==> src/rtl/deserializer_align.sv <==
// D-lane 1:S deserializer with manual bitslip and training-pattern word alignment.
// Emits one D*S-bit word per S beats with a valid strobe, plus lock/fail status.
module deserializer_align #(
  parameter int               D             = 8,
  parameter int               S             = 8,
  parameter bit               MSB_FIRST     = 1'b0,
  parameter logic [D*S-1:0]   TRAIN_PATTERN = (D*S)'(64'hF0E1D2C3B4A59687),
  parameter int               LOCK_COUNT    = 4
) (
  input  logic                 high_speed_clock,
  input  logic                 reset_n,
  input  logic [D-1:0]         data_in,
  input  logic                 bitslip,
  input  logic                 align_en,
  output logic [D*S-1:0]       data_out,
  output logic                 data_valid,
  output logic                 locked,
  output logic                 align_fail,
  output logic [$clog2(S)-1:0] slip_count
);

  localparam int CW  = $clog2(S);
  localparam int HW  = $clog2(S + 1);
  localparam int MW  = $clog2(LOCK_COUNT + 1);
  localparam int SHW = (S - 1) * D;

  localparam logic [CW-1:0] CNT_LAST   = CW'(S - 1);
  localparam logic [HW-1:0] HUNT_MAX   = HW'(S);
  localparam logic [HW-1:0] HUNT_LAST  = HW'(S - 1);
  localparam logic [MW-1:0] MATCH_LAST = MW'(LOCK_COUNT - 1);

  typedef enum logic [1:0] {
    ST_IDLE,
    ST_HUNT,
    ST_VERIFY,
    ST_LOCKED
  } state_t;

  // Datapath state
  logic [SHW-1:0]   r_shift;
  logic [CW-1:0]    r_cnt;
  logic [CW-1:0]    r_slip_cnt;
  logic [D*S-1:0]   r_data_out;
  logic             r_valid;

  // Alignment state
  state_t           r_state,     w_state_nxt;
  logic [MW-1:0]    r_match,     w_match_nxt;
  logic [HW-1:0]    r_hunt,      w_hunt_nxt;
  logic             r_fail,      w_fail_nxt;
  logic             r_auto_slip, w_auto_slip_nxt;

  logic             w_slip_now;
  logic             w_frame;
  logic             w_pattern_hit;
  logic [D*S-1:0]   w_word_lsb;
  logic [D*S-1:0]   w_word;

  // Only S-1 older beats are stored; the current data_in completes the word.
  assign w_word_lsb    = {data_in, r_shift};
  assign w_slip_now    = (bitslip & ~align_en) | r_auto_slip;
  assign w_frame       = (r_cnt == CNT_LAST) & ~w_slip_now;
  assign w_pattern_hit = (w_word == TRAIN_PATTERN);

  // NOTE: every variable driven in always_comb gets a default first, so no
  // path leaves it unassigned and no latch is inferred.
  always_comb begin
    w_word = w_word_lsb;
    if (MSB_FIRST) begin
      for (int i = 0; i < S; i++) begin
        w_word[(S-1-i)*D +: D] = w_word_lsb[i*D +: D];
      end
    end
  end

  // NOTE: sequential state is updated with non-blocking assignments so every
  // register samples the pre-edge values of the others.
  always_ff @(posedge high_speed_clock or negedge reset_n) begin
    if (!reset_n) begin
      r_shift    <= '0;
      r_cnt      <= '0;
      r_slip_cnt <= '0;
      r_data_out <= '0;
      r_valid    <= 1'b0;
    end else begin
      r_shift <= w_word_lsb[D*S-1:D];
      r_valid <= w_frame;
      if (w_frame) begin
        r_data_out <= w_word;
      end
      // A slip freezes the beat counter, pushing the word boundary one beat later.
      if (w_slip_now) begin
        r_slip_cnt <= (r_slip_cnt == CNT_LAST) ? '0 : r_slip_cnt + 1'b1;
      end else begin
        r_cnt      <= (r_cnt == CNT_LAST) ? '0 : r_cnt + 1'b1;
      end
    end
  end

  always_ff @(posedge high_speed_clock or negedge reset_n) begin
    if (!reset_n) begin
      r_state     <= ST_IDLE;
      r_match     <= '0;
      r_hunt      <= '0;
      r_fail      <= 1'b0;
      r_auto_slip <= 1'b0;
    end else begin
      r_state     <= w_state_nxt;
      r_match     <= w_match_nxt;
      r_hunt      <= w_hunt_nxt;
      r_fail      <= w_fail_nxt;
      r_auto_slip <= w_auto_slip_nxt;
    end
  end

  always_comb begin
    w_state_nxt     = r_state;
    w_match_nxt     = r_match;
    w_hunt_nxt      = r_hunt;
    w_fail_nxt      = r_fail;
    w_auto_slip_nxt = 1'b0;

    if (!align_en) begin
      // Training off: abandon any search in progress, but keep an achieved lock.
      if ((r_state == ST_HUNT) || (r_state == ST_VERIFY)) begin
        w_state_nxt = ST_IDLE;
      end
      w_match_nxt = '0;
      w_hunt_nxt  = '0;
      w_fail_nxt  = 1'b0;
    end else if (w_frame) begin
      unique case (r_state)
        ST_IDLE: begin
          w_state_nxt = ST_HUNT;
          w_hunt_nxt  = '0;
        end
        ST_HUNT: begin
          if (w_pattern_hit) begin
            w_hunt_nxt = '0;
            if (LOCK_COUNT == 1) begin
              w_state_nxt = ST_LOCKED;
              w_match_nxt = '0;
            end else begin
              w_state_nxt = ST_VERIFY;
              w_match_nxt = MW'(1);
            end
          end else begin
            w_auto_slip_nxt = 1'b1;
            if (r_hunt != HUNT_MAX) begin
              w_hunt_nxt = r_hunt + 1'b1;
            end
            if (r_hunt >= HUNT_LAST) begin
              w_fail_nxt = 1'b1;
            end
          end
        end
        ST_VERIFY: begin
          if (w_pattern_hit) begin
            if (r_match >= MATCH_LAST) begin
              w_state_nxt = ST_LOCKED;
              w_match_nxt = '0;
            end else begin
              w_match_nxt = r_match + 1'b1;
            end
          end else begin
            w_state_nxt     = ST_HUNT;
            w_match_nxt     = '0;
            w_auto_slip_nxt = 1'b1;
          end
        end
        ST_LOCKED: begin
          if (!w_pattern_hit) begin
            w_state_nxt     = ST_HUNT;
            w_auto_slip_nxt = 1'b1;
          end
        end
        default: w_state_nxt = ST_IDLE;
      endcase
    end
  end

  assign data_out   = r_data_out;
  assign data_valid = r_valid;
  assign locked     = (r_state == ST_LOCKED);
  assign align_fail = r_fail;
  assign slip_count = r_slip_cnt;

endmodule

==> config.mk <==
export PLATFORM = asap7
export DESIGN_NAME = deserializer_align
export DESIGN_NICKNAME = d
export VERILOG_FILES = /design/src/rtl/deserializer_align.sv
export SDC_FILE = /design/constraint.sdc
export NUM_CORES = 1
export LEC_CHECK = 0
export BUFFER_PORTS_ARGS = -buffer_cell BUFx2_ASAP7_75t_R
export CAP_MARGIN = 20
export CORE_ASPECT_RATIO = 1.2
export CORE_UTILIZATION = 42
export CORNER = BC
export DETAILED_ROUTE_END_ITERATION = 10
export GPL_TIMING_DRIVEN = 0
export HOLD_SLACK_MARGIN = 3.0
export PLACE_DENSITY_LB_ADDON = 0.08
export REMOVE_ABC_BUFFERS = 1
export SKIP_CTS_REPAIR_TIMING = 1
export SLEW_MARGIN = 10
export SYNTH_ARGS = -nofsm -noshare
export SYNTH_HDL_FRONTEND = slang
export SYNTH_SLANG_ARGS = --single-unit
==> constraint.sdc <==
# times in ps, capacitances in fF
create_clock -name high_speed_clock -period 310 [get_ports high_speed_clock]
set_input_delay 62 -clock high_speed_clock [delete_from_list [all_inputs] [get_ports high_speed_clock]]
set_output_delay 62 -clock high_speed_clock [all_outputs]
set_load 1 [all_outputs]
# Yosys cells after proc, flatten, opt, wreduce, memory -nomap -nowiden
# Index checks and enable logic that the tools add are counted.
# totals
reg_bits,138
inputBits,12
output_inout_bits,70
elab_cells,76
# classes
add_sub_neg,4
order_cmp,2
eq_ne,17
mux,30
bitwise,5
n_reduce_logical,8
# ops
op,count
equality test 64 bit (second input constant),1
2-to-1 mux 3 bit,7
2-to-1 mux 4 bit,4
2-to-1 mux 2 bit,7
adder 3 x 1 -> 3 bit (second input constant),3
2-to-1 mux 1 bit,9
inequality test 4 x 3 -> 1 bit (second input constant),2
one-hot mux 2 bit (4 select lines),1
one-hot mux 4 bit (2 select lines),1
equality test 3 bit (second input constant),2
inequality test 2 x 1 -> 1 bit (second input constant),3
inequality test 3 x 1 -> 1 bit (second input constant),2
inequality test 3 bit (second input constant),2
one-hot mux 3 bit (2 select lines),1
AND reduction 3 bit,2
AND reduction 5 bit,1
adder 4 x 1 -> 4 bit (second input constant),1
equality test 2 bit (second input constant),2
>= comparator 4 x 3 -> 1 bit (second input constant),1
inequality test 4 bit (second input constant),1
AND reduction 4 bit,1
>= comparator 3 x 2 -> 1 bit (second input constant),1
OR reduction 3 bit,1
bitwise AND 1 bit,2
7 further kinds,8

# Longest topological paths before layout
# Gate-level depths: netlist of the first run.
# depth
word_depth,7
mapped_depth,8
ltp_nobuf,7

# Least setup slack after synthesis of the first run
# OpenSTA, ideal clock, no wires.
# synth_path
path_kind,input-to-reg
start,input data_in[1]
end,register r_match[1]
setup_ps,15.3
arrival_ps,241.2
required_time_ps,294.7
setup_slack_ps,53.4
stages,8
path_buffers,1
cell_sequence,OR4x1 > OR5x1 > OR3x1 > OR4x1 > BUFx6f > OR4x1 > OR3x1 > NAND3x1
# synth_via
elab_chain_len,5
word_cells_on_any_way,7
classes_between,2 x eq/ne; 4 x mux; 1 x reduce/logical
# synth_rtl
item,line_no,text
"start, declared",12,"input logic [D-1:0] data_in,"
equality test 64 bit *,63,assign w_pattern_hit = (w_word == TRAIN_PATTERN);
2-to-1 mux 3 bit,158,if (w_pattern_hit) begin
one-hot mux 3 bit (2 select lines),132,unique case (r_state)
2-to-1 mux 3 bit,131,end else if (w_frame) begin
2-to-1 mux 3 bit,123,if (!align_en) begin
"end signal, assigned",109,r_match <= w_match_nxt;
"end, declared",48,"logic [MW-1:0] r_match, w_match_nxt;"
# Mark *: on every way between the ends. The rest lies on a longest branch, timed or not. The select of a mux whose other input is x is not followed.
# A chain may end at the register's enable or synchronous reset.

# Worst setup path after layout of the first run
# layout_path
start,register r_auto_slip
end,register r_hunt[0]
# layout_via
elab_chain_len,5
# layout_rtl
item,line_no,text
"start, declared",51,"logic r_auto_slip, w_auto_slip_nxt;"
"start signal, assigned",112,r_auto_slip <= w_auto_slip_nxt;
bitwise OR 1 bit,61,assign w_slip_now = (bitslip & ~align_en) | r_auto_slip;
inverter 1 bit,62,assign w_frame = (r_cnt == CNT_LAST) & ~w_slip_now;
bitwise AND 1 bit,62,
inequality test 2 x 1 -> 1 bit (no line),-,
AND reduction 3 bit (no line),-,
"end signal, assigned",110,r_hunt <= w_hunt_nxt;
"end, declared",49,"logic [HW-1:0] r_hunt, w_hunt_nxt;"
# Every way passes these cells.

==> results of run 1 <==
-- cell usage after synthesis, types with 4 or more instances --
cell type / n / area share
AND2x2: 12 / 0.013
AND4x1: 6 / 0.0077
AO21x1: 16 / 0.018
BUFx2: 18 / 0.016
DFFASRHQNx1: 137 / 0.65
INVx1: 126 / 0.069
INVx2: 4 / 0.0029
NAND2x1: 63 / 0.069
NOR2x1: 4 / 0.0044
OA21x2: 64 / 0.082
OAI21x1: 4 / 0.0058
OR3x1: 8 / 0.0088
OR4x1: 9 / 0.012
XNOR2x2: 4 / 0.0080
-- routing by layer --
layer  part of all wire  up-vias  wire length [um]  track usage
M1                    -     1839                 -            -
M2                 0.39     2745               552        0.166
M3                 0.50      202               718        0.142
M4                0.074       53               105       0.0265
M5                0.032        0                46       0.0274
M6                    0        0                 0            0
M7                    0        -                 0            0
-- worst max-delay path by stage --
stage / startpoint / end
after floorplan: bitslip / r_state[0]
after global placement: align_en / align_fail
after detailed placement: align_en / r_hunt[0]
after CTS: r_auto_slip / r_hunt[0]
after global routing: r_auto_slip / r_hunt[0]
final: r_auto_slip / r_hunt[0]
-- power by group --
group / internal (mW) / total (mW) / switching (mW) / leakage, nW
registers: 0.881 / 1.01 / 0.125 / 16.3
logic: 0.495 / 0.875 / 0.381 / 24.6
clock network: 0.430 / 0.670 / 0.241 / 4.57
-- through the flow --
stage	hold slack, ps	utilization
after floorplan	33.7	-
after global placement	35.3	0.502
after detailed placement	35.0	0.511
after CTS	0.362	0.538
after global routing	7.41	0.542
final	7.61	0.542
-- sequential cells by signal, indices dropped and copies added, names as in the netlist --
name         cells
align_fail       1
slip_count       3
r_hunt           4
r_match          2
data_out        64
r_auto_slip      1
r_state          2
r_shift         56
data_valid       1
r_cnt            3
-- worst reg2reg max path: cells and delay by family, from the launching register on --
family | cells | stage delay (ps)
AND/OR/NAND/NOR | 2 | 66
buffers and inverters | 3 | 92
flip-flops | 1 | 45
AO/OA/AOI/OAI | 3 | 66
-- layout make-up --
class                   count  area (um^2)
repair buffers             96         8.28
clock buffers              28         4.94
fillers                   992         85.1
inverters                 130         5.82
well taps                 110         3.21
multi-input cells         210         20.7
flip-flops and latches    137         51.9
clock inverters             1       0.0729
tie cells                 137         5.99
-- logic make-up after synthesis --
family | after synthesis
xor gates and xnor gates | 5
AOI/OAI and AO/OA | 91
and+or+nand+nor | 114
other | 1
DFF | 137
buffers and inverters | 149
==> metrics, run 1 <==
CP Data Required Time=approximately 350 ps; final hold vios=0; R2R depth=8; fin cells=between 800 and 900; slowest CP cell=DFFASRHQNx1; Setup Viol. Count Final=0; HP Class=input port to asynchronous set/reset pin; final WL=1.42 mm; status=completed; initial core utilization=0.429; Clock Skew=3.70 ps; CTS max path bufs=2; Slew Limit Fails=0; number of global-route vias before repair=4563; Vias=between 4000 and 5000; chip height=between 15 and 20 um; Post-synth ARST share=1.00; Clk Latency, worst-skew pair=61 ps; die area=249 um^2; H-tree depth=4; antenna cells=0; Placed Cells=810; total power=2.55 mW; Final WS setup=26.0 ps; post-synthesis adder-cell area fraction=0; Worst R2R End=r_hunt[0]; synthesized cell area=79.8 um^2; Tmin final=284 ps; vias per cell=5.70; max-cap violations=0; combinational family with the most area after synthesis=simple AND/OR/NAND/NOR gates; TritonCTS clock tree=built; R2R setup slack=roughly 26 ps; Area after DPL=95.1 um^2; width of the die=14.6 um; Worst-path clk slew=10 ps; YS warnings=1; I/O Pins=slightly above 80; CP max FO=32; VDD IR max=5500 uV; Total GRT Usage=0.0729; worst-path cell chain=OAI21x1, OR4x2, BUFx16f, BUFx16f, INVx6, AO21x1, AND4x1, AO21x1; Critical Path AT=329 ps; Layout Area Growth over Synthesis=26.4%; pin slew with the least headroom to its limit=108 ps; Num CTS Buffers=17; post-synthesis compound-gate area fraction=0.116; FF-to-FF Start=r_auto_slip; Seq/Total Area, Yosys=0.651; CP Capture Type=flip-flop; Leakage=45.4 nW; critical path type=flip-flop to flip-flop; crit start category=flip-flop; Port Buf Inserts=81; first-pass GRT wire length=2.31 mm; routability cong.=~0.53; detailed router's first-iteration violation count=about 110; row count=55; design area=101 um^2; fmax=3.52 GHz; post-synthesis xor/xnor area fraction=0.0100; GR Overflow Total=0; Setup WS pre-CTS=-96.3 ps; Crit path depth=8; Slew headroom=0.662; core region area=186 um^2; share of cells above drive strength 1=0.294; Detail Route Antenna Nets=0; crit path buf inv count=3; drc violations=0; final worst path period share=0.916; final setup TNS=0 ps; most frequent cells in the layout=137 x DFFASRHQNx1, 137 x TIEHIx1, 125 x INVx1; clock root buffer=BUFx4; post-DP HPWL=1.02 mm; mean post-synth cell area=0.161 um^2; Synth cell types=26; simple-gate share of the synthesized area=0.133; routed len/inst=approximately 1.7 um; critical path's top delay family=buffers and inverters; slowest stage delay, CP=45 ps; dominant synthesized flop cell=DFFASRHQNx1; nets@finish=741; RSZ-0062 raised after global routing=no; PD cells=about 25000 nW/um^2; DRT Pass-1 Iters=2; Synth Instances=between 400 and 500; flops & latches, synth=137; largest net degree at the start of global routing=52; Sink Count=137
Note: power is estimated with default switching activity, not from simulation.
==> run 2, diff against run 1 <==
--- a/config.mk
+++ b/config.mk
@@ -7,7 +7,6 @@
 export LEC_CHECK = 0
 export BUFFER_PORTS_ARGS = -buffer_cell BUFx2_ASAP7_75t_R
 export CAP_MARGIN = 20
-export CORE_ASPECT_RATIO = 1.2
 export CORE_UTILIZATION = 42
 export CORNER = BC
 export DETAILED_ROUTE_END_ITERATION = 10
==> metrics, run 2 (synthesis results as in run 1) <==
Critical Path AT=336 ps (was 329 ps); H-tree depth=4 (unchanged); share of cells above drive strength 1=0.295 (was 0.294); row count=50 (was 55); Leakage=45.5 nW (was 45.4 nW); final worst path period share=0.940 (was 0.916); Num CTS Buffers=17 (unchanged); most frequent cells in the layout=137 x DFFASRHQNx1, 137 x TIEHIx1, 125 x INVx1 (unchanged); width of the die=15.8 um (was 14.6 um); first-pass GRT wire length=2.34 mm (was 2.31 mm); Total GRT Usage=0.0740 (was 0.0729); HP Class=input port to asynchronous set/reset pin (unchanged); max-cap violations=0 (unchanged); Slew Limit Fails=0 (unchanged); I/O Pins=82 (unchanged); vias per cell=5.78 (was 5.70); slowest CP cell=INVx2 (was DFFASRHQNx1); CTS max path bufs=2 (unchanged); status=completed (unchanged); VDD IR max=5520 uV (was 5500 uV); PD cells=25700 nW/um^2 (was 25300 nW/um^2); Most common cell on crit path=AO21x1; chip height=15.8 um (was 17.1 um); FF-to-FF Start=r_auto_slip (unchanged); Worst-path clk slew=11 ps (was 10 ps); Vias=4858 (was 4839); CP Data Required Time=355 ps (about the same); final setup TNS=0 ps (unchanged); clock root buffer=BUFx4 (unchanged); crit start category=flip-flop (unchanged); initial core utilization=0.431 (was 0.429); Area after DPL=94.8 um^2 (was 95.1 um^2); Tmin final=291 ps (was 284 ps); Slew headroom=0.638 (was 0.662); register area=51.9 um^2 (unchanged); Final WS setup=18.6 ps (was 26.0 ps); fmax=3.43 GHz (was 3.52 GHz); detailed router's first-iteration violation count=89 (was 114); Clock Skew=3.29 ps (was 3.70 ps); number of global-route vias before repair=4591 (was 4563); WHS=14.2 ps (was 7.61 ps); CP startpoint=r_auto_slip (unchanged); nets@finish=739 (was 741); Sink Count=137 (unchanged); pin slew with the least headroom to its limit=116 ps (was 108 ps); TritonCTS clock tree=built (unchanged); design area=101 um^2 (about the same); Placed Cells=800 (was 810); GR Overflow Total=0 (unchanged); fin cells=840 (was 849); RSZ-0062 raised after global routing=no (unchanged); worst-path cell chain=OAI21x1, OR4x2, INVx2, AO21x1, AND4x1, AO21x1 (was OAI21x1, OR4x2, BUFx16f, BUFx16f, INVx6, AO21x1, AND4x1, AO21x1); DRT Pass-1 Iters=3 (was 2); max FFs per register=64 (unchanged); CP Capture Type=flip-flop (unchanged); Layout Area Growth over Synthesis=26.3% (was 26.4%); Fill cells=974 (was 992); Setup WS pre-CTS=-62.7 ps (was -96.3 ps); final WL=1.45 mm (was 1.42 mm); final hold vios=0 (unchanged); Detail Route Antenna Nets=0 (unchanged); antenna cells=0 (unchanged); Port Buf Inserts=81 (unchanged); post-DP HPWL=1.04 mm (was 1.02 mm); routed len/inst=1.72 um (was 1.68 um); Setup Viol. Count Final=0 (unchanged); area of the multi-input gates=20.7 um^2 (unchanged); Clk Latency, worst-skew pair=61 ps (about the same); die area=249 um^2 (about the same); slowest stage delay, CP=69 ps (was 45 ps); routability cong.=0.537 (was 0.534); drc violations=0 (unchanged); CP max FO=30 (was 32); critical path type=flip-flop to flip-flop (unchanged); largest net degree at the start of global routing=52 (unchanged); core region area=185 um^2 (was 186 um^2)
[run 2: changes by cell type in the layout (fill, tap and decap cells not counted), sizes merged]
cell and change:
BUF -2, INV +3
[run 2: worst max-delay path, delay by kind of cell (launching register included)]
family                 cells  cell delay, ps
AOI/OAI and AO/OA          3              58
buffers and inverters      1              69
DFF                        1              45
and+or+nand+nor            2              86
[run 2: cell type report]
cell class                      count  area share
Multi-Input combinational cell    210       0.205
Clock inverter                      4     0.00318
Tap cell                          100      0.0289
Sequential cell                   137       0.515
Timing Repair Buffer               94      0.0804
Tie cell                          137      0.0595
Inverter                          130      0.0571
Clock buffer                       28      0.0506
[run 2: where the power goes]
| part | internal [mW] | switching [mW] | total (mW) |
|---|---|---|---|
| logic | 0.493 | 0.382 | 0.874 |
| clock network | 0.452 | 0.256 | 0.707 |
| registers | 0.881 | 0.123 | 1.00 |
[run 2: path summary, 6_finish.rpt]
kind	slack (ps)	depth (start not counted)	endpoint
min reg2reg	33	1	r_shift[4]
min	14	1	data_out[23]
min in group high_speed_clock	14	2	r_shift[51]
max reg2reg	19	6	r_hunt[0]
max	19	6	r_hunt[0]
max in group asynchronous	219	2	data_out[34]
[run 2: per-layer routing]
metal  vias to the layer above  GRT usage  wire length [um]
M7                           -          0                 0
M6                           0          0                 0
M5                           0     0.0254                47
M4                          53     0.0270               106
M3                         209      0.136               682
M2                        2758      0.180               609
M1                        1838          -                 -
[run 2: through the flow]
step | power, mW | utilization
floorplan | 1.64 | -
finish | 2.59 | 0.544
global placement | 1.93 | 0.503
global route | 2.68 | 0.544
CTS | 2.61 | 0.541
detailed placement | 1.90 | 0.512
